This run uses the IHP SG13G2 PDK with a modified .lib file. The gates' delay, capacitance and power values were changed, so the results differ from those of the original IHP SG13G2. The other PDK files (.lef, .gds, wire RC) are unchanged.

## config.mk

```make
export PLATFORM = ihp-sg13g2
export DESIGN_NAME = hams_merge_sched
export DESIGN_NICKNAME = d
export VERILOG_FILES = /design/src/rtl/hams_merge_sched.sv
export SDC_FILE = /design/constraint.sdc
export NUM_CORES = 1
export LEC_CHECK = 0
export CAP_MARGIN = 20
export CORE_AREA = 22 22 219 222
export CTS_BUF_LIST = sg13g2_buf_4
export CTS_CLUSTER_SIZE = 4
export DETAILED_ROUTE_END_ITERATION = 6
export DIE_AREA = 0 0 241 244
export DONT_BUFFER_PORTS = 1
export LIB_FILES = /design/modified/sg13g2_stdcell_typ_1p20V_25C.lib
export PLACE_DENSITY = 0.6
export SLEW_MARGIN = 20
export SYNTH_ARGS = -nofsm -noshare
export SYNTH_HDL_FRONTEND = slang
export SYNTH_SLANG_ARGS = --single-unit
```

## constraint.sdc

```tcl
create_clock -name clk -period 3.7 [get_ports clk]
set_input_delay 0.925 -clock clk [delete_from_list [all_inputs] [get_ports clk]]
set_output_delay 0.925 -clock clk [all_outputs]
set_load 0.05 [all_outputs]
```

## src/rtl/hams_merge_sched.sv

```systemverilog
// Sequencer for the 4-to-1 merge-sort stage: gates column sources into the sorter, drains its output FIFO.
// Optional perf counters (perf_cycles/perf_stall/perf_bp) are built when HAMS_SCHED_PERF_EN is defined.
module hams_merge_sched #(
    parameter int NUM_COLS = 4,
    parameter int LEN_W    = 9,
    parameter int DATA_W   = 64,
    parameter int TOT_W    = LEN_W + 2
) (
    input  logic                         clk,
    input  logic                         rst_n,
    input  logic                         start,
    input  logic                         abort,
    input  logic [NUM_COLS*LEN_W-1:0]    col_len,
    input  logic [NUM_COLS-1:0]          src_vld,
    input  logic [NUM_COLS*DATA_W-1:0]   src_data,
    output logic [NUM_COLS-1:0]          src_rdy,
    output logic [NUM_COLS-1:0]          srt_col_ena,
    output logic [NUM_COLS-1:0]          srt_push,
    output logic [NUM_COLS*DATA_W-1:0]   srt_data,
    input  logic                         srt_full,
    input  logic                         srt_empty,
    input  logic [DATA_W-1:0]            srt_dout,
    output logic                         srt_pop,
    output logic                         out_vld,
    output logic [DATA_W-1:0]            out_data,
    input  logic                         out_rdy,
    output logic                         busy,
    output logic                         done
`ifdef HAMS_SCHED_PERF_EN
    ,
    output logic [31:0]                  perf_cycles,
    output logic [31:0]                  perf_stall,
    output logic [31:0]                  perf_bp
`endif
);

    typedef enum logic [1:0] {S_IDLE, S_FILL, S_DRAIN, S_FIN} state_t;

    state_t                              r_state, w_nxt;
    logic [NUM_COLS-1:0][LEN_W-1:0]      r_len, r_push_cnt;
    logic [TOT_W-1:0]                    r_total, r_pop_cnt, w_tot_in;
    logic                                r_out_vld;
    logic [DATA_W-1:0]                   r_out_data;
    logic                                w_fill, w_busy, w_accept, w_abort, w_fill_done, w_last_acc;

    assign w_fill   = (r_state == S_FILL);
    assign w_busy   = w_fill || (r_state == S_DRAIN);
    // abort outranks a same-cycle start
    assign w_accept = (r_state == S_IDLE) && start && !abort;
    assign w_abort  = w_busy && abort;

    always_comb begin
        w_tot_in    = '0;
        w_fill_done = 1'b1;
        for (int i = 0; i < NUM_COLS; i++) begin
            w_tot_in = w_tot_in + TOT_W'(col_len[i*LEN_W +: LEN_W]);
            if (r_push_cnt[i] != r_len[i]) w_fill_done = 1'b0;
        end
    end

    for (genvar g = 0; g < NUM_COLS; g++) begin : g_col
        assign srt_col_ena[g] = w_fill && (r_push_cnt[g] < r_len[g]);
        assign src_rdy[g]     = srt_col_ena[g] & ~srt_full;
        assign srt_push[g]    = src_vld[g] & src_rdy[g];
    end

    assign srt_data   = src_data;
    assign srt_pop    = w_busy && !srt_empty && (r_pop_cnt < r_total) && (!r_out_vld || out_rdy);
    assign w_last_acc = (r_pop_cnt == r_total) && (!r_out_vld || out_rdy);
    assign out_vld    = r_out_vld;
    assign out_data   = r_out_data;
    assign busy       = w_busy;
    assign done       = (r_state == S_FIN);

    always_comb begin
        w_nxt = r_state;
        case (r_state)
            S_IDLE:  if (w_accept) w_nxt = (w_tot_in == '0) ? S_FIN : S_FILL;
            S_FILL:  if (abort) w_nxt = S_IDLE; else if (w_fill_done) w_nxt = S_DRAIN;
            S_DRAIN: if (abort) w_nxt = S_IDLE; else if (w_last_acc) w_nxt = S_FIN;
            S_FIN:   w_nxt = S_IDLE;
            default: w_nxt = S_IDLE;
        endcase
    end

    always_ff @(posedge clk or negedge rst_n) begin
        if (!rst_n) begin
            r_state    <= S_IDLE;
            r_len      <= '0;
            r_total    <= '0;
            r_push_cnt <= '0;
            r_pop_cnt  <= '0;
            r_out_vld  <= 1'b0;
            r_out_data <= '0;
        end else begin
            r_state <= w_nxt;
            if (w_accept) begin
                r_len      <= col_len;
                r_total    <= w_tot_in;
                r_push_cnt <= '0;
                r_pop_cnt  <= '0;
            end else if (w_abort || r_state == S_FIN) begin
                r_push_cnt <= '0;
                r_pop_cnt  <= '0;
            end else begin
                for (int i = 0; i < NUM_COLS; i++)
                    if (srt_push[i]) r_push_cnt[i] <= r_push_cnt[i] + LEN_W'(1);
                if (srt_pop) r_pop_cnt <= r_pop_cnt + TOT_W'(1);
            end
            // output register holds its data until accepted or replaced by a fresh pop
            if (w_abort) begin
                r_out_vld <= 1'b0;
            end else if (srt_pop) begin
                r_out_vld  <= 1'b1;
                r_out_data <= srt_dout;
            end else if (out_rdy) begin
                r_out_vld <= 1'b0;
            end
        end
    end

`ifdef HAMS_SCHED_PERF_EN
    logic [31:0] r_perf_cycles, r_perf_stall, r_perf_bp;

    always_ff @(posedge clk or negedge rst_n) begin
        if (!rst_n) begin
            r_perf_cycles <= '0;
            r_perf_stall  <= '0;
            r_perf_bp     <= '0;
        end else if (w_accept) begin
            r_perf_cycles <= '0;
            r_perf_stall  <= '0;
            r_perf_bp     <= '0;
        end else begin
            if (w_busy && r_perf_cycles != '1) r_perf_cycles <= r_perf_cycles + 32'd1;
            if (w_fill && srt_full && r_perf_stall != '1) r_perf_stall <= r_perf_stall + 32'd1;
            if (r_out_vld && !out_rdy && r_perf_bp != '1) r_perf_bp <= r_perf_bp + 32'd1;
        end
    end

    assign perf_cycles = r_perf_cycles;
    assign perf_stall  = r_perf_stall;
    assign perf_bp     = r_perf_bp;
`endif

endmodule
```

## ihp-sg13g2_excerpts/config.mk

```make
# Excerpt of ihp-sg13g2/config.mk
# The design's config.mk overrides what is set with ?=.
export DONT_USE_CELLS += \
sg13g2_lgcp_1 \
sg13g2_sighold \
sg13g2_slgcp_1 \
sg13g2_dfrbp_2
export CORE_MARGIN ?= 17.5
export PLACE_DENSITY ?= 0.65
export MIN_ROUTING_LAYER    ?= Metal2
export MAX_ROUTING_LAYER    ?= Metal5
```

## ihp-sg13g2_excerpts/tech.lef

```lef
# Excerpt of ihp-sg13g2/lef/sg13g2_tech.lef
LAYER Metal1
  TYPE ROUTING ;
  DIRECTION HORIZONTAL ;
  PITCH 0.42 ;
  WIDTH 0.16 ;
END Metal1
LAYER Metal2
  TYPE ROUTING ;
  DIRECTION VERTICAL ;
  PITCH 0.48 ;
  WIDTH 0.20 ;
END Metal2
LAYER Metal3
  TYPE ROUTING ;
  DIRECTION HORIZONTAL ;
  PITCH 0.42 ;
  WIDTH 0.20 ;
END Metal3
LAYER Metal4
  TYPE ROUTING ;
  DIRECTION VERTICAL ;
  PITCH 0.48 ;
  WIDTH 0.20 ;
END Metal4
LAYER Metal5
  TYPE ROUTING ;
  DIRECTION HORIZONTAL ;
  PITCH 0.42 ;
  WIDTH 0.20 ;
END Metal5
# Excerpt of ihp-sg13g2/lef/sg13g2_stdcell.lef
SITE CoreSite
  CLASS CORE ;
  SIZE 0.48 BY 3.78 ;
END CoreSite
```

## ihp-sg13g2_excerpts/setRC.tcl

```tcl
# Excerpt of ihp-sg13g2/setRC.tcl
# Resistance in kohm and capacitance in pF, per um of wire. Final timing uses extracted values instead.
set_layer_rc -layer Metal2 -resistance 2.53519E-03 -capacitance 1.69121E-04
set_layer_rc -layer Metal3 -resistance 1.54329E-03 -capacitance 1.82832E-04
set_layer_rc -layer Metal4 -resistance 6.31424E-04 -capacitance 1.66454E-04
set_layer_rc -layer Metal5 -resistance 6.84051E-04 -capacitance 8.57431E-05
set_wire_rc -signal -resistance 2.07259E-03 -capacitance 1.73072E-04
set_wire_rc -clock -resistance 2.48603E-03 -capacitance 1.44812E-04
```

## ihp-sg13g2_excerpts/modified/cells.lib

```liberty
/* modified .lib (not the original values) */
/* An excerpt, not the whole library; the values are the modified ones that the flow read. Cells:
   for some kinds of gate, the type with the most total area after synthesis (run 1). It also covers
   part of the worst setup path after layout (run 1). Some of that path's arcs have their delay
   table, with only the index points near the path's slews and loads. Further tables are examples,
   with their first few index points only. Everything else is left out. */
/* /design/modified/sg13g2_stdcell_typ_1p20V_25C.lib (modified) */
library (sg13g2_stdcell_typ_1p20V_25C) {
  delay_model : table_lookup;
  capacitive_load_unit (1,pf);
  leakage_power_unit : "1pW";
  time_unit : "1ns";
  voltage_unit : "1V";
  input_threshold_pct_fall : 50;
  input_threshold_pct_rise : 50;
  nom_voltage : 1.2;
  output_threshold_pct_fall : 50;
  output_threshold_pct_rise : 50;
  slew_lower_threshold_pct_fall : 20;
  slew_lower_threshold_pct_rise : 20;
  slew_upper_threshold_pct_fall : 80;
  slew_upper_threshold_pct_rise : 80;
  power_lut_template (POWER_7x7ds1) {
    variable_1 : input_transition_time;
    variable_2 : total_output_net_capacitance;
  }
  lu_table_template (TIMING_DELAY_7x7ds1) {
    variable_1 : input_net_transition;
    variable_2 : total_output_net_capacitance;
  }
  power_lut_template (passive_POWER_7x1ds1) {
    variable_1 : input_transition_time;
  }
  cell (sg13g2_a21oi_1) {
    area : 9.072;
    cell_leakage_power : 81.2787;
    pin (Y) {
      direction : "output";
      function : "!((A1*A2)+B1)";
      max_capacitance : 0.3;
      timing () {
        related_pin : "A2";
        timing_sense : negative_unate;
        timing_type : combinational;
        cell_rise (TIMING_DELAY_7x7ds1) {
          index_1 ("0.0186, 0.0966");
          index_2 ("0.001, 0.0234");
          values ( \
            "0.0598906, 0.203232", \
            "0.0906057, 0.239404" \
          );
        }
      }
    }
    pin (A1) {
      direction : "input";
      capacitance : 0.00247141;
      rise_capacitance : 0.00244845;
      fall_capacitance : 0.00249437;
    }
    pin (A2) {
      direction : "input";
      capacitance : 0.00250058;
      rise_capacitance : 0.00253857;
      fall_capacitance : 0.00246259;
    }
    pin (B1) {
      direction : "input";
      capacitance : 0.0023602;
      rise_capacitance : 0.00241802;
      fall_capacitance : 0.00230239;
    }
  }
  cell (sg13g2_and2_1) {
    area : 9.072;
    cell_leakage_power : 111.464;
    pin (X) {
      direction : "output";
      function : "(A*B)";
      max_capacitance : 0.3;
      timing () {
        related_pin : "A";
        timing_sense : positive_unate;
        timing_type : combinational;
        cell_rise (TIMING_DELAY_7x7ds1) {
          index_1 ("0.0186, 0.0966");
          index_2 ("0.039, 0.0648");
          values ( \
            "0.198451, 0.27796", \
            "0.235178, 0.31486" \
          );
        }
      }
    }
    pin (A) {
      direction : "input";
      capacitance : 0.00239001;
      rise_capacitance : 0.00239171;
      fall_capacitance : 0.0023883;
    }
    pin (B) {
      direction : "input";
      capacitance : 0.00238395;
      rise_capacitance : 0.00243413;
      fall_capacitance : 0.00233378;
    }
  }
  cell (sg13g2_buf_1) {
    area : 7.2576;
    cell_leakage_power : 86.0473;
    pin (X) {
      direction : "output";
      function : "A";
      max_capacitance : 0.3;
      timing () {
        related_pin : "A";
        timing_sense : positive_unate;
        timing_type : combinational;
        cell_rise (TIMING_DELAY_7x7ds1) {
          index_1 ("0.0186, 0.0966");
          index_2 ("0.039, 0.0648, 0.108");
          values ( \
            "0.147769, 0.214662, 0.326401", \
            "0.179374, 0.246162, 0.358072" \
          );
        }
      }
      internal_power () {
        related_pin : "A";
        rise_power (POWER_7x7ds1) {
          index_1 ("0.0186, 0.0966, 0.174");
          index_2 ("0.001, 0.0234, 0.039");
          values ( \
            "0.0054287, 0.0058182, 0.0058082", \
            "0.0051709, 0.00549015, 0.00556311", \
            "0.00520699, 0.00544119, 0.00544938" \
          );
        }
      }
    }
    pin (A) {
      direction : "input";
      capacitance : 0.00153911;
      rise_capacitance : 0.00155906;
      fall_capacitance : 0.00151915;
    }
  }
  cell (sg13g2_dfrbpq_1) {
    area : 48.9888;
    cell_leakage_power : 209.312;
    pin (Q) {
      direction : "output";
      function : "IQ";
      max_capacitance : 0.3;
      timing () {
        related_pin : "CLK";
        timing_sense : non_unate;
        timing_type : rising_edge;
        cell_rise (TIMING_DELAY_7x7ds1) {
          index_1 ("0.0186, 0.0966");
          index_2 ("0.001, 0.0234");
          values ( \
            "0.217274, 0.307963", \
            "0.269497, 0.360986" \
          );
        }
      }
    }
    pin (CLK) {
      direction : "input";
      capacitance : 0.00268659;
      rise_capacitance : 0.00288027;
      fall_capacitance : 0.00246063;
      internal_power () {
        rise_power (passive_POWER_7x1ds1) {
          index_1 ("0.0186, 0.0966, 0.174");
          values ( \
            "0.0104945, 0.0101275, 0.0101526" \
          );
        }
      }
    }
    pin (D) {
      direction : "input";
      capacitance : 0.00137703;
      rise_capacitance : 0.00136724;
      fall_capacitance : 0.00138683;
    }
    pin (RESET_B) {
      direction : "input";
      capacitance : 0.00493406;
      rise_capacitance : 0.00494369;
      fall_capacitance : 0.00492603;
    }
    ff (IQ,IQN) {
      clear : "RESET_B'";
      clocked_on : "CLK";
      next_state : "D";
    }
  }
  cell (sg13g2_inv_1) {
    area : 5.4432;
    cell_leakage_power : 33.3917;
    pin (Y) {
      direction : "output";
      function : "!(A)";
      max_capacitance : 0.3;
      timing () {
        related_pin : "A";
        timing_sense : negative_unate;
        timing_type : combinational;
        cell_rise (TIMING_DELAY_7x7ds1) {
          index_1 ("0.0186, 0.0966, 0.174");
          index_2 ("0.001, 0.0234");
          values ( \
            "0.0329035, 0.135835", \
            "0.0637334, 0.203806", \
            "0.0791349, 0.257648" \
          );
        }
      }
    }
    pin (A) {
      direction : "input";
      capacitance : 0.00203589;
      rise_capacitance : 0.00207263;
      fall_capacitance : 0.00199915;
    }
  }
  cell (sg13g2_mux2_1) {
    area : 18.144;
    cell_leakage_power : 174.901;
    pin (X) {
      direction : "output";
      function : "(!S*A0)+(S*A1)";
      max_capacitance : 0.3;
      timing () {
        related_pin : "A0";
        timing_sense : positive_unate;
        timing_type : combinational;
        cell_rise (TIMING_DELAY_7x7ds1) {
          index_1 ("0.0186, 0.0966");
          index_2 ("0.001, 0.0234");
          values ( \
            "0.0777625, 0.147273", \
            "0.112718, 0.182556" \
          );
        }
      }
      internal_power () {
        related_pin : "S";
        rise_power (POWER_7x7ds1) {
          index_1 ("0.0186, 0.0966, 0.174");
          index_2 ("0.001, 0.0234");
          values ( \
            "0.0107106, 0.0111597", \
            "0.0106028, 0.0110291", \
            "0.010566, 0.0109088" \
          );
        }
      }
    }
    pin (A0) {
      direction : "input";
      capacitance : 0.00222444;
      rise_capacitance : 0.00225841;
      fall_capacitance : 0.00219046;
    }
    pin (A1) {
      direction : "input";
      capacitance : 0.00230769;
      rise_capacitance : 0.00234152;
      fall_capacitance : 0.00227386;
    }
    pin (S) {
      direction : "input";
      capacitance : 0.00404025;
      rise_capacitance : 0.00407727;
      fall_capacitance : 0.00400322;
    }
  }
  cell (sg13g2_nand2_1) {
    area : 7.2576;
    cell_leakage_power : 34.9356;
    pin (Y) {
      direction : "output";
      function : "!(A*B)";
      max_capacitance : 0.3;
      timing () {
        related_pin : "B";
        timing_sense : negative_unate;
        timing_type : combinational;
        cell_rise (TIMING_DELAY_7x7ds1) {
          index_1 ("0.0966, 0.174, 0.3294");
          index_2 ("0.001, 0.0234");
          values ( \
            "0.0715641, 0.182858", \
            "0.0903349, 0.230297", \
            "0.115151, 0.304621" \
          );
        }
      }
    }
    pin (A) {
      direction : "input";
      capacitance : 0.00245304;
      rise_capacitance : 0.00248849;
      fall_capacitance : 0.00241759;
    }
    pin (B) {
      direction : "input";
      capacitance : 0.0025314;
      rise_capacitance : 0.00263163;
      fall_capacitance : 0.00243117;
    }
  }
  cell (sg13g2_nor2_1) {
    area : 7.2576;
    cell_leakage_power : 48.0956;
    pin (Y) {
      direction : "output";
      function : "!(A+B)";
      max_capacitance : 0.3;
    }
    pin (A) {
      direction : "input";
      capacitance : 0.00212848;
      rise_capacitance : 0.00210853;
      fall_capacitance : 0.00214843;
    }
    pin (B) {
      direction : "input";
      capacitance : 0.00204334;
      rise_capacitance : 0.00209494;
      fall_capacitance : 0.00199174;
    }
  }
  cell (sg13g2_nor2b_2) {
    area : 12.7008;
    pin (Y) {
      direction : "output";
      function : "!(A+!B_N)";
      max_capacitance : 0.6;
      timing () {
        related_pin : "B_N";
        timing_sense : positive_unate;
        timing_type : combinational;
        cell_rise (TIMING_DELAY_7x7ds1) {
          index_1 ("0.0186, 0.0966, 0.174");
          index_2 ("0.001, 0.0468, 0.078");
          values ( \
            "0.128048, 0.348791, 0.495161", \
            "0.190032, 0.410967, 0.557802", \
            "0.231183, 0.453411, 0.600189" \
          );
        }
      }
    }
    pin (A) {
      direction : "input";
      capacitance : 0.00397016;
      rise_capacitance : 0.00407959;
      fall_capacitance : 0.00386073;
    }
    pin (B_N) {
      direction : "input";
      capacitance : 0.00187633;
      rise_capacitance : 0.00190751;
      fall_capacitance : 0.00184514;
    }
  }
  cell (sg13g2_o21ai_1) {
    area : 9.072;
    cell_leakage_power : 59.5208;
    pin (Y) {
      direction : "output";
      function : "!((A1+A2)*B1)";
      max_capacitance : 0.3;
      timing () {
        related_pin : "A2";
        timing_sense : negative_unate;
        timing_type : combinational;
        cell_fall (TIMING_DELAY_7x7ds1) {
          index_1 ("0.0186, 0.0966");
          index_2 ("0.001, 0.0234");
          values ( \
            "0.0401088, 0.136346", \
            "0.0638169, 0.172116" \
          );
        }
      }
    }
    pin (A1) {
      direction : "input";
      capacitance : 0.00279839;
      rise_capacitance : 0.00287527;
      fall_capacitance : 0.0027215;
    }
    pin (A2) {
      direction : "input";
      capacitance : 0.0027727;
      rise_capacitance : 0.00292786;
      fall_capacitance : 0.00261754;
    }
    pin (B1) {
      direction : "input";
      capacitance : 0.00266399;
      rise_capacitance : 0.00273868;
      fall_capacitance : 0.0025893;
    }
  }
  cell (sg13g2_or2_1) {
    area : 9.072;
    cell_leakage_power : 54.0006;
    pin (X) {
      direction : "output";
      function : "(A+B)";
      max_capacitance : 0.3;
      timing () {
        related_pin : "A";
        timing_sense : positive_unate;
        timing_type : combinational;
        cell_rise (TIMING_DELAY_7x7ds1) {
          index_1 ("0.0186, 0.0966");
          index_2 ("0.001, 0.0234");
          values ( \
            "0.0546757, 0.118671", \
            "0.0907245, 0.155227" \
          );
        }
      }
    }
    pin (A) {
      direction : "input";
      capacitance : 0.00234531;
      rise_capacitance : 0.00233634;
      fall_capacitance : 0.00235428;
    }
    pin (B) {
      direction : "input";
      capacitance : 0.00218226;
      rise_capacitance : 0.00223151;
      fall_capacitance : 0.00213301;
    }
  }
  cell (sg13g2_xnor2_1) {
    area : 14.5152;
    cell_leakage_power : 149.971;
    pin (Y) {
      direction : "output";
      function : "!(A^B)";
      max_capacitance : 0.3;
      timing () {
        related_pin : "A";
        timing_sense : non_unate;
        timing_type : combinational;
        cell_rise (TIMING_DELAY_7x7ds1) {
          index_1 ("0.0186, 0.0966");
          index_2 ("0.001, 0.0234, 0.039");
          values ( \
            "0.0870338, 0.298264, 0.442155", \
            "0.1311, 0.349733, 0.494206" \
          );
        }
      }
    }
    pin (A) {
      direction : "input";
      capacitance : 0.00393525;
      rise_capacitance : 0.00395849;
      fall_capacitance : 0.00391202;
    }
    pin (B) {
      direction : "input";
      capacitance : 0.00356182;
      rise_capacitance : 0.00357673;
      fall_capacitance : 0.00354691;
    }
  }
}
```

Results with the modified .lib:
# Use of the excerpt's cells after synthesis (run 1)
[synth_cells_by_type]
columns = ["cell_type", "count", "total_area_um2"]
rows = [
  ["dfrbpq_1", 161, 7887.2],
  ["buf_1", 314, 2278.9],
  ["mux2_1", 86, 1560.4],
  ["xnor2_1", 66, 958.0],
  ["o21ai_1", 84, 762.0],
  ["nor2_1", 79, 573.4],
  ["nand2_1", 72, 522.5],
  ["a21oi_1", 45, 408.2],
  ["inv_1", 63, 342.9],
  ["and2_1", 25, 226.8],
  ["or2_1", 10, 90.7],
  ["types not in the excerpt (20)", 226, 2559.6],
  ["all cells", 1231, 18170.7],
]

# Worst setup path after layout (run 1), arc by arc
# Extracted parasitics: loads include the wires, and delays are computed at the effective capacitance, not at the whole load.
[layout_path_start]
path_type = "register -> output"
launch_clk_at_ns = 0.3284
[layout_path_arcs]
columns = ["cell_type", "pins", "edge_in_out", "input_wire_delay_ns", "input_transition_ns", "load_cap_pF", "cell_delay_ns", "t_out_ns"]
rows = [
  ["dfrbpq_1", "CLK to Q", "rise to rise", 0.0000, 0.0422, 0.0138, 0.2849, 0.6133],
  ["nor2b_2", "B_N to Y", "rise to rise", 0.0001, 0.0897, 0.0203, 0.2777, 0.8912],
  ["nand2_1", "B to Y", "rise to fall", 0.0001, 0.1746, 0.0035, 0.1200, 1.0113],
  ["a21o_1", "A2 to X", "fall to fall", 0.0000, 0.0683, 0.0052, 0.1444, 1.1557],
  ["a22oi_1", "A2 to Y", "fall to rise", 0.0000, 0.0366, 0.0075, 0.1159, 1.2716],
  ["nand2_1", "B to Y", "rise to fall", 0.0000, 0.1110, 0.0069, 0.1243, 1.3960],
  ["a21oi_1", "A2 to Y", "fall to rise", 0.0001, 0.0880, 0.0052, 0.1151, 1.5111],
  ["o21ai_1", "A2 to Y", "rise to fall", 0.0001, 0.0848, 0.0169, 0.1356, 1.6468],
  ["nand2_1", "B to Y", "fall to rise", 0.0002, 0.1190, 0.0028, 0.0865, 1.7336],
  ["and2_1", "A to X", "rise to rise", 0.0000, 0.0692, 0.0576, 0.2787, 2.0122],
  ["nor2b_1", "B_N to Y", "rise to rise", 0.0008, 0.2660, 0.0021, 0.2470, 2.2601],
  ["buf_1", "A to X", "rise to rise", 0.0000, 0.0655, 0.0527, 0.2017, 2.4618],
]
[layout_path_end]
t_arrival_ns = 2.4624
required_time_ns = 2.7750
setup_slack_ns = 0.3126

Results with the modified .lib:
==> impl_metrics.toml, run 1 <==
[status]
outcome = "finished, violations left"
violations = "max-fanout violations"

[worst_setup_path]
critPathKind = "register to output port"
cp_slowest_cell = "dfrbpq_1"
critical_path.max_stage_delay_ps = 280
critPathBufInv = 1
worstPathArrival_ps = 2460
start_kind = "register"
crit_chain = "nor2b_2, nand2_1, a21o_1, a22oi_1, nand2_1, a21oi_1, o21ai_1, nand2_1, and2_1, nor2b_1, buf_1"
endpoint_kind = "output port"
cp_common_cell = "nand2_1"
cp_max_fo = 4
crit_cells = 11
required_ps = 2770
cp_top_family = "simple AND/OR/NAND/NOR gates"
worstRegToRegCells = 6

[floorplanning]
die-area_um2 = 58800
core_um2 = 38700
dieHeight_um = 244
nWellTaps = 0
pin_count = 703
rows = 52
die_w_um = 241
start_util = 0.470

[cts]
cts_buffers = 49
clk_pin_slew_ps = 40
cts.sinks = 161
cts_tree = "done"
cts_buffer_depth = 3
insertion_delay_ps = 330
cts-root-buf = "buf_4"
htree_levels = 5

[routing]
vias_per_cell = 7.03
routed_wl_mm = 40.4
dr.pass1.iters = 6
ant_nets = 0
num_vias = 6986
wl_per_cell_um = 40.6
post-route-drc-count = 0
dr.first_iter.drc_count = 352

[yosys]
ys_seq_area_frac = 0.434
postSynthCellCount = 1231
yosysTopAreaCellShare = 0.434
yosysUniqueCellTypes = 31
netlist_area_um2 = 18200
synth_commonest_cells = "buf_1, dfrbpq_1, mux2_1"
synth_area_leaders = "dfrbpq_1, buf_1, mux2_1"
synth_area_per_cell_um2 = 14.8
yosysTopAreaCell = "dfrbpq_1"
ys_ff_latch = 161
yosys_warnings = 1
synth.most_common_cell = "buf_1"
syn_nets = 1598
synthFlopType = "dfrbpq_1"

[power]
peakVddDrop_uv = 4260
p_leak_nw = 1170
p_per_area_nw_per_um2 = 287

[global_routing]
grt_max_degree = 162
grt_pass1_wl_mm = 57.7
overflow = 0
grt_usage = 0.0882
antenna_found_initial = 0
grt_pass1_vias = 7313

[final_layout]
utilization = 0.433
n_antenna_cell = 0
area_growth_pct = -7.85
final_area_um2 = 16700
nets = 1362
post_route_cells_drive_above_1_share = 0.0553

[timing]
finalHoldWorstSlack_ps = 385
slew-limit-headroom = 0.789
hold_violations = 0
tns_ps = 0
fmax_mhz = 295
setup_viol = 0
finClkSkew_ps = 11.0
drv_fanout = 1
timing.final.crit_share = 0.916
fin_crit_ps = 3390
tightestPinTransition_ps = 528
slew_viol_final = 0
grt_setup_unrepaired = "false"

[hold_path]
min_path_type = "register to register"
min_path_cells = 2

[place]
gp_congestion = 0.589
dp_hpwl_mm = 32.6
io_buffers = 0
dpl_cell_area_um2 = 16000

[job]
cap_violations = 0
-- report_power, final --
part           internal (mW)  switching (mW)  total [mW]
sequential              2.67           0.542        3.22
combinational          0.406           0.289       0.695
clock                  0.469           0.422       0.892
-- flip-flops by register name (all words and copies together), names as in the netlist --
register / count
r_total: 11
r_push_cnt: 36
r_pop_cnt: 11
out_vld: 1
out_data: 64
r_len: 36
r_state: 2
-- area by class of cell --
class | instances | area [um^2]
Clock buffer | 50 | 726
Fill cell | 2321 | 21900
Inverter | 63 | 343
Multi-Input combinational cell | 676 | 7470
Sequential cell | 161 | 7890
Timing Repair Buffer | 44 | 319
-- routing by layer --
layer / vias to the layer above / GRT usage / wire length, um / part of all wire
Metal5: - / 0 / 37 / 0.00092
Metal4: 4 / 0.00512 / 1020 / 0.025
Metal3: 178 / 0.157 / 20100 / 0.50
Metal2: 3362 / 0.196 / 19200 / 0.48
Metal1: 3442 / - / - / -
-- metrics by stage --
| stage | total power, mW | setup WS, ps | cells |
|---|---|---|---|
| after floorplan | 4.03 | 700 | 1231 |
| after global placement | 3.93 | 468 | 944 |
| after detailed placement | 3.94 | 392 | 944 |
| after CTS | 4.83 | 193 | 994 |
| after global routing | 5.00 | 83.1 | 994 |
| final | 4.80 | 313 | 994 |
-- cells in the final DEF (no fill, tap or decap), drive strengths merged --
cell	instances
a221oi	9
nor2	79
nand3	17
o21ai	84
and2	25
or4	3
a22oi	13
dfrbpq	161
or3	7
nand3b	4
inv	63
mux2	86
xnor2	66
nor4	15
nand2	72
nand4	19
buf	94
or2	10
a21oi	47
xor2	28
a21o	21
and3	7
nand2b	23
nor3	21
nor2b	20
-- cell families (layout without fill, tap and decap cells) --
family	count (synthesis)	in the layout	share of synthesized area
xor+xnor	94	94	0.0751
mux	86	86	0.0859
compound gates	174	174	0.0957
simple gates	322	322	0.154
buf+inv	394	157	0.155
flops	161	161	0.434
-- path summary, 6_finish.rpt --
kind / end / start / slack, ps
worst min-delay path: r_total[5]$_DFFE_PN0P_ / r_total[5]$_DFFE_PN0P_ / 390
worst max register to register: r_push_cnt[24]$_DFFE_PN0P_ / r_state[1]$_DFFE_PN0P_ / 1040
worst max-delay path: src_rdy[0] / r_len[0]$_DFFE_PN0P_ / 310
min in group asynchronous: r_push_cnt[7]$_DFFE_PN0P_ / rst_n / 740
max in group asynchronous: out_data[15]$_DFFE_PN0P_ / rst_n / 2770
worst min register to register: r_total[5]$_DFFE_PN0P_ / r_total[5]$_DFFE_PN0P_ / 390
-- worst register-to-register path, stage delays in order, from the launching register on --
cell and delay [ps]:
dfrbpq_1 300, nand2b_1 390, nor2_1 460, nand4_1 450, nor4_1 500, xnor2_1 280, nor2_1 100
-- what timing repair did --
item | 4_1_cts | 5_1_grt
setup endpoints to repair | 0 | 1
endpoints found under the hold margin | 0 | 0
setup buffers | 0 | 0
hold buffers | 0 | 0
resized for setup | 0 | 1
Note: power is estimated with default switching activity, not from simulation.
==> inputs of run 2 (changes only) <==
--- a/config.mk
+++ b/config.mk
@@ -6,14 +6,14 @@
 export NUM_CORES = 1
 export LEC_CHECK = 0
 export CAP_MARGIN = 20
-export CORE_AREA = 22 22 219 222
+export CORE_MARGIN = 24
+export CORE_UTILIZATION = 46
 export CTS_BUF_LIST = sg13g2_buf_4
 export CTS_CLUSTER_SIZE = 4
 export DETAILED_ROUTE_END_ITERATION = 6
-export DIE_AREA = 0 0 241 244
 export DONT_BUFFER_PORTS = 1
 export LIB_FILES = /design/modified/sg13g2_stdcell_typ_1p20V_25C.lib
-export PLACE_DENSITY = 0.6
+export PLACE_DENSITY = 0.58
 export SLEW_MARGIN = 20
 export SYNTH_ARGS = -nofsm -noshare
 export SYNTH_HDL_FRONTEND = slang
Results with the modified .lib:
==> run 2 against run 1 <==
Compared with the run above: the run still ends with max-fanout violations unresolved; combinational power is essentially flat; sequential share of layout area hardly changed; worst setup slack improved by 9.0 ps; register-to-register slack worse by 60 ps; sequential power hardly changed; count of clock-buffer cells in the layout did not move; critical path depth rose by 1; first-iteration DRC count fell by 18%; core utilization grew 0.43 points; via count fell by 0.66%; non-clock buffer count did not move; wire length up 6.9%; critical path type unchanged; critical endpoint unchanged; largest cell class unchanged.
==> impl_metrics.toml, run 2 (synthesis gave the netlist of run 1 again) <==
[place]
dp_hpwl_mm = 35.7
io_buffers = 0
dpl_cell_area_um2 = 16000
gp_congestion = 0.627
dp.cells = 944

[worst_setup_path]
rr_startpoint = "r_state[1]$_DFFE_PN0P_"
critical_path.max_stage_delay_ps = 310
worstRegToRegCells = 6
r2r-end = "r_push_cnt[24]$_DFFE_PN0P_"
endpoint_kind = "output port"
cp_slowest_cell = "dfrbpq_1"
worstPathArrival_ps = 2450
critPathKind = "register to output port"
crit_chain = "xnor2_1, nand4_1, buf_1, inv_1, a22oi_1, o21ai_1, a21oi_1, o21ai_1, nand2_1, and2_1, nor2b_1, buf_1"
critPathLaunch = "r_push_cnt[3]$_DFFE_PN0P_"
cp_max_fo = 5
start_kind = "register"
rrSetupSlack_ps = 980
required_ps = 2770
crit_end = "src_rdy[0]"

[timing]
slew-limit-headroom = 0.791
tightestPinTransition_ps = 525
tns_ps = 0
timing.final.crit_share = 0.913
fin_crit_ps = 3380
slew_viol_final = 0
finClkSkew_ps = 15.9
grt_setup_unrepaired = "false"
hold_violations = 0
fmax_mhz = 296
setup_viol = 0
drv_fanout = 1

[global_routing]
metal3_usage = 0.155
grt_use_metal4 = 0.00762
antenna_found_initial = 0
grt_usage = 0.0896
grt_pass1_wl_mm = 60.4
overflow = 0
busiest_layer = "Metal2"
metal2_usage = 0.199
grt_pass1_vias = 7218
grt_max_degree = 162

[status]
outcome = "finished, violations left"
violations = "max-fanout violations"

[cts]
cts.sinks = 161
cts_buffer_depth = 3
cts_buffers = 49
cts_tree = "done"
postCtsSetupBuffers = 0
insertion_delay_ps = 340
cts-root-buf = "buf_4"
htree_levels = 5
hold_buffers = 0
cts.repair.resized = 0
clk_pin_slew_ps = 40

[routing]
dr.first_iter.drc_count = 288
routed_wl_mm = 43.2
vias_per_cell = 6.98
num_vias = 6940
wl_per_cell_um = 43.4
dr.pass1.iters = 4
ant_nets = 0
post-route-drc-count = 0

[hold_path]
min_path_type = "register to register"

[floorplanning]
start_util = 0.474
dieHeight_um = 247
die_w_um = 247
nWellTaps = 0
pin_count = 703
core_um2 = 38300
rows = 51
die-area_um2 = 60900

[final_layout]
post_route_cells_drive_above_1_share = 0.0573
area_growth_pct = -7.84
largest_reg_flops = 64
stdcell_count = 994
final_area_um2 = 16700
final_common_cell = "dfrbpq_1"
n_antenna_cell = 0
final_cell_mix = "dfrbpq_1, mux2_1, o21ai_1"
nets = 1362

[power]
sw_frac_of_total = 0.260
peakVddDrop_uv = 5540
p_leak_nw = 1150
seqPwrFrac = 0.671
pwr-share-clk = 0.184
internal_power_mw = 3.55
comb_power_share = 0.145
p_per_area_nw_per_um2 = 286
power.switching_mw = 1.25

[job]
cap_violations = 0
run 2: cell types whose count changed in the layout (fill, tap and decap cells not counted):
cell / change
nor2b_2: -1
buf_1: -3
buf_2: +3
nor2b_1: +1
run 2: worst min-delay path by stage:
| stage | startpoint | endpoint | cells after the start |
|---|---|---|---|
| 2_1_floorplan | r_total[7]$_DFFE_PN0P_ | r_total[7]$_DFFE_PN0P_ | 2 |
| 3_3_place_gp | r_total[7]$_DFFE_PN0P_ | r_total[7]$_DFFE_PN0P_ | 2 |
| 3_5_place_dp | r_total[7]$_DFFE_PN0P_ | r_total[7]$_DFFE_PN0P_ | 2 |
| 4_1_cts | r_total[7]$_DFFE_PN0P_ | r_total[7]$_DFFE_PN0P_ | 2 |
| 5_1_grt | r_total[7]$_DFFE_PN0P_ | r_total[7]$_DFFE_PN0P_ | 2 |
| 6_report | r_total[7]$_DFFE_PN0P_ | r_total[7]$_DFFE_PN0P_ | 2 |
run 2: power groups by stage:
stage                     sequential (mW)  clock (mW)  combinational [mW]
after floorplan                      3.15           0               0.883
after global placement               3.25           0               0.690
after detailed placement             3.25           0               0.692
after CTS                            3.23       0.896               0.702
after global routing                 3.25       0.984               0.770
final                                3.22       0.882               0.697
run 2: area by class of cell:
cell class	count	area [um^2]
inverter	63	343
clock buffer	50	726
fill	2323	21600
sequential	161	7890
timing repair buffer	44	325
multi-input combinational	676	7470
run 2: through the flow:
stage	hold WS, ps	total power, mW	setup slack [ps]	util
final	383	4.80	322	0.437
after detailed placement	373	3.94	517	0.418
after global placement	371	3.94	502	0.418
after floorplan	350	4.03	700	-
after global routing	406	5.00	67.7	0.437
after CTS	388	4.82	312	0.437
run 2: metal layers:
layer   wire [um]  up-vias
Metal2      20900     3329
Metal4        973       12
Metal1          -     3441
Metal5        210        -
Metal3      21100      158
run 2: critical path, delay by kind of cell (launching register included):
| family | cells | cell delay, ps |
|---|---|---|
| AO/OA/AOI/OAI | 4 | 490 |
| XOR/XNOR | 1 | 190 |
| buffers and inverters | 3 | 380 |
| flip-flops | 1 | 310 |
| AND/OR/NAND/NOR | 4 | 740 |
==> inputs of run 3 (changes only) <==
--- a/config.mk
+++ b/config.mk
@@ -6,14 +6,14 @@
 export NUM_CORES = 1
 export LEC_CHECK = 0
 export CAP_MARGIN = 20
-export CORE_MARGIN = 24
-export CORE_UTILIZATION = 46
+export CORE_AREA = 18 18 224 227
 export CTS_BUF_LIST = sg13g2_buf_4
 export CTS_CLUSTER_SIZE = 4
 export DETAILED_ROUTE_END_ITERATION = 6
+export DIE_AREA = 0 0 242 245
 export DONT_BUFFER_PORTS = 1
 export LIB_FILES = /design/modified/sg13g2_stdcell_typ_1p20V_25C.lib
-export PLACE_DENSITY = 0.58
+export PLACE_DENSITY = 0.55
 export SLEW_MARGIN = 20
 export SYNTH_ARGS = -nofsm -noshare
 export SYNTH_HDL_FRONTEND = slang
Results with the modified .lib:
==> run 3 against run 2 <==
Compared with the run above: the flow still finishes with violations (max-fanout violations); final cell count is 0.10% higher; worst setup slack worse by 17 ps; critical path depth is 1 lower; via count is 2.2% higher; die area is 2.6% lower; clock skew hardly changed; critical path type unchanged.
==> impl_metrics.toml, run 3 (synthesis gave the netlist of run 1 again) <==
[routing]
route.metal3.wl_mm = 19.9
post-route-drc-count = 0
num_vias = 7096
ant_nets = 0
wl_per_cell_um = 41.1
dr.pass1.iters = 4
routed_wl_mm = 40.9
wl_metal4_um = 762
vias_per_cell = 7.13
dr.first_iter.drc_count = 360
metal2Wirelength_mm = 20.0

[power]
p_per_area_nw_per_um2 = 287
internal_power_mw = 3.55
comb_power_share = 0.147
seqPwrFrac = 0.668
power_mw = 4.81
power.switching_mw = 1.26
pwr-share-clk = 0.184
peakVddDrop_uv = 4460
sw_frac_of_total = 0.262
p_leak_nw = 1390

[worst_setup_path]
required_ps = 2770
cp_max_fo = 4
critPathBufInv = 1
cp_common_cell = "nand2_1"
start_kind = "register"
crit_chain = "nor2b_1, nand2_1, a21o_1, a22oi_1, nand2_1, a21oi_1, o21ai_1, nand2_1, and2_1, nor2b_1, buf_1"
critPathKind = "register to output port"
worstPathArrival_ps = 2470
critical_path.max_stage_delay_ps = 280
endpoint_kind = "output port"
cp_top_family = "simple AND/OR/NAND/NOR gates"
cp_slowest_cell = "dfrbpq_1"

[cts]
cts-root-buf = "buf_4"
clk_pin_slew_ps = 40
insertion_delay_ps = 340
cts_buffer_depth = 3
cts.repair.resized = 0
cts_tree = "done"
postCtsSetupBuffers = 0
cts.sinks = 161
hold_buffers = 0
cts_buffers = 49
htree_levels = 5

[global_routing]
grt_pass1_vias = 7266
grt_max_degree = 162
metal3_usage = 0.152
overflow = 0
grt_pass1_wl_mm = 58.5
antenna_found_initial = 0
grt_usage = 0.0884
grt_use_metal4 = 0.00493
busiest_layer = "Metal2"
metal2_usage = 0.199

[timing]
grt_setup_unrepaired = "false"
setup_viol = 0
finClkSkew_ps = 15.8
tns_ps = 0
tightestPinTransition_ps = 687
fin_crit_ps = 3400
drv_fanout = 1
slew_viol_final = 0
slew-limit-headroom = 0.726
timing.final.crit_share = 0.918
hold_violations = 0
fmax_mhz = 295
finalHoldWorstSlack_ps = 391

[hold_path]
min_path_type = "register to register"

[job]
cap_violations = 0

[final_layout]
largest_reg_flops = 64
post_route_cells_drive_above_1_share = 0.0583
fillCellCount = 2648
stdcell_count = 995
n_antenna_cell = 0
regArea_um2 = 7890
multi_input_area_um2 = 7470
nets = 1363
final_cell_mix = "dfrbpq_1, mux2_1, o21ai_1"
utilization = 0.392
final_common_cell = "dfrbpq_1"
area_growth_pct = -7.79

[status]
outcome = "finished, violations left"
violations = "max-fanout violations"

[floorplanning]
dieHeight_um = 245
rows = 55
pin_count = 703
core_um2 = 42700
start_util = 0.425
nWellTaps = 0
die_w_um = 242
die-area_um2 = 59300

[place]
dp.cells = 945
dp_hpwl_mm = 33.1
gp_congestion = 0.652
io_buffers = 0
run 3: cell count changes in the layout (fill, tap and decap cells not counted), sizes merged:
cell,previous run,this run
buf,94,95
run 3: stage by stage:
stage               area (um^2)  worst slack [ps]
floorplan                 18200               700
global placement          16000               614
detailed placement        16000               541
CTS                       16800               272
global route              16800              63.3
finish                    16800               305
run 3: final cells by class:
class,instances,share of cell area
timing repair buffer,45,0.0199
clock buffer,50,0.0433
sequential,161,0.471
multi-input combinational,676,0.446
inverter,63,0.0205
run 3: final timing paths:
path | startpoint | end | slack, ps | depth (start not counted)
max | r_len[0]$_DFFE_PN0P_ | src_rdy[0] | 300 | 11
min in group asynchronous | rst_n | r_push_cnt[7]$_DFFE_PN0P_ | 730 | 0
min | r_total[5]$_DFFE_PN0P_ | r_total[5]$_DFFE_PN0P_ | 390 | 2
min reg2reg | r_total[5]$_DFFE_PN0P_ | r_total[5]$_DFFE_PN0P_ | 390 | 2
max in group asynchronous | rst_n | out_data[16]$_DFFE_PN0P_ | 2750 | 0
max reg2reg | r_push_cnt[5]$_DFFE_PN0P_ | r_state[1]$_DFFE_PN0P_ | 860 | 7
run 3: worst reg2reg max path, stage by stage (launching register included):
cell and delay, ps:
dfrbpq_1 300, xnor2_1 380, nand4_1 400, nor4_1 660, nand3_1 470, nor3_1 240, a21o_1 130, a21o_1 110
run 3: power groups by stage:
stage | combinational, mW | clock (mW) | sequential (mW)
after floorplan | 0.883 | 0 | 3.15
after global placement | 0.699 | 0 | 3.25
after detailed placement | 0.699 | 0 | 3.25
after CTS | 0.709 | 0.904 | 3.22
after global routing | 0.781 | 0.985 | 3.25
final | 0.707 | 0.887 | 3.21
run 3: layer usage:
metal,share of wire,vias to the layer above
Metal2,0.49,3463
Metal4,0.019,8
Metal1,-,3440
Metal5,0.0049,-
Metal3,0.49,185
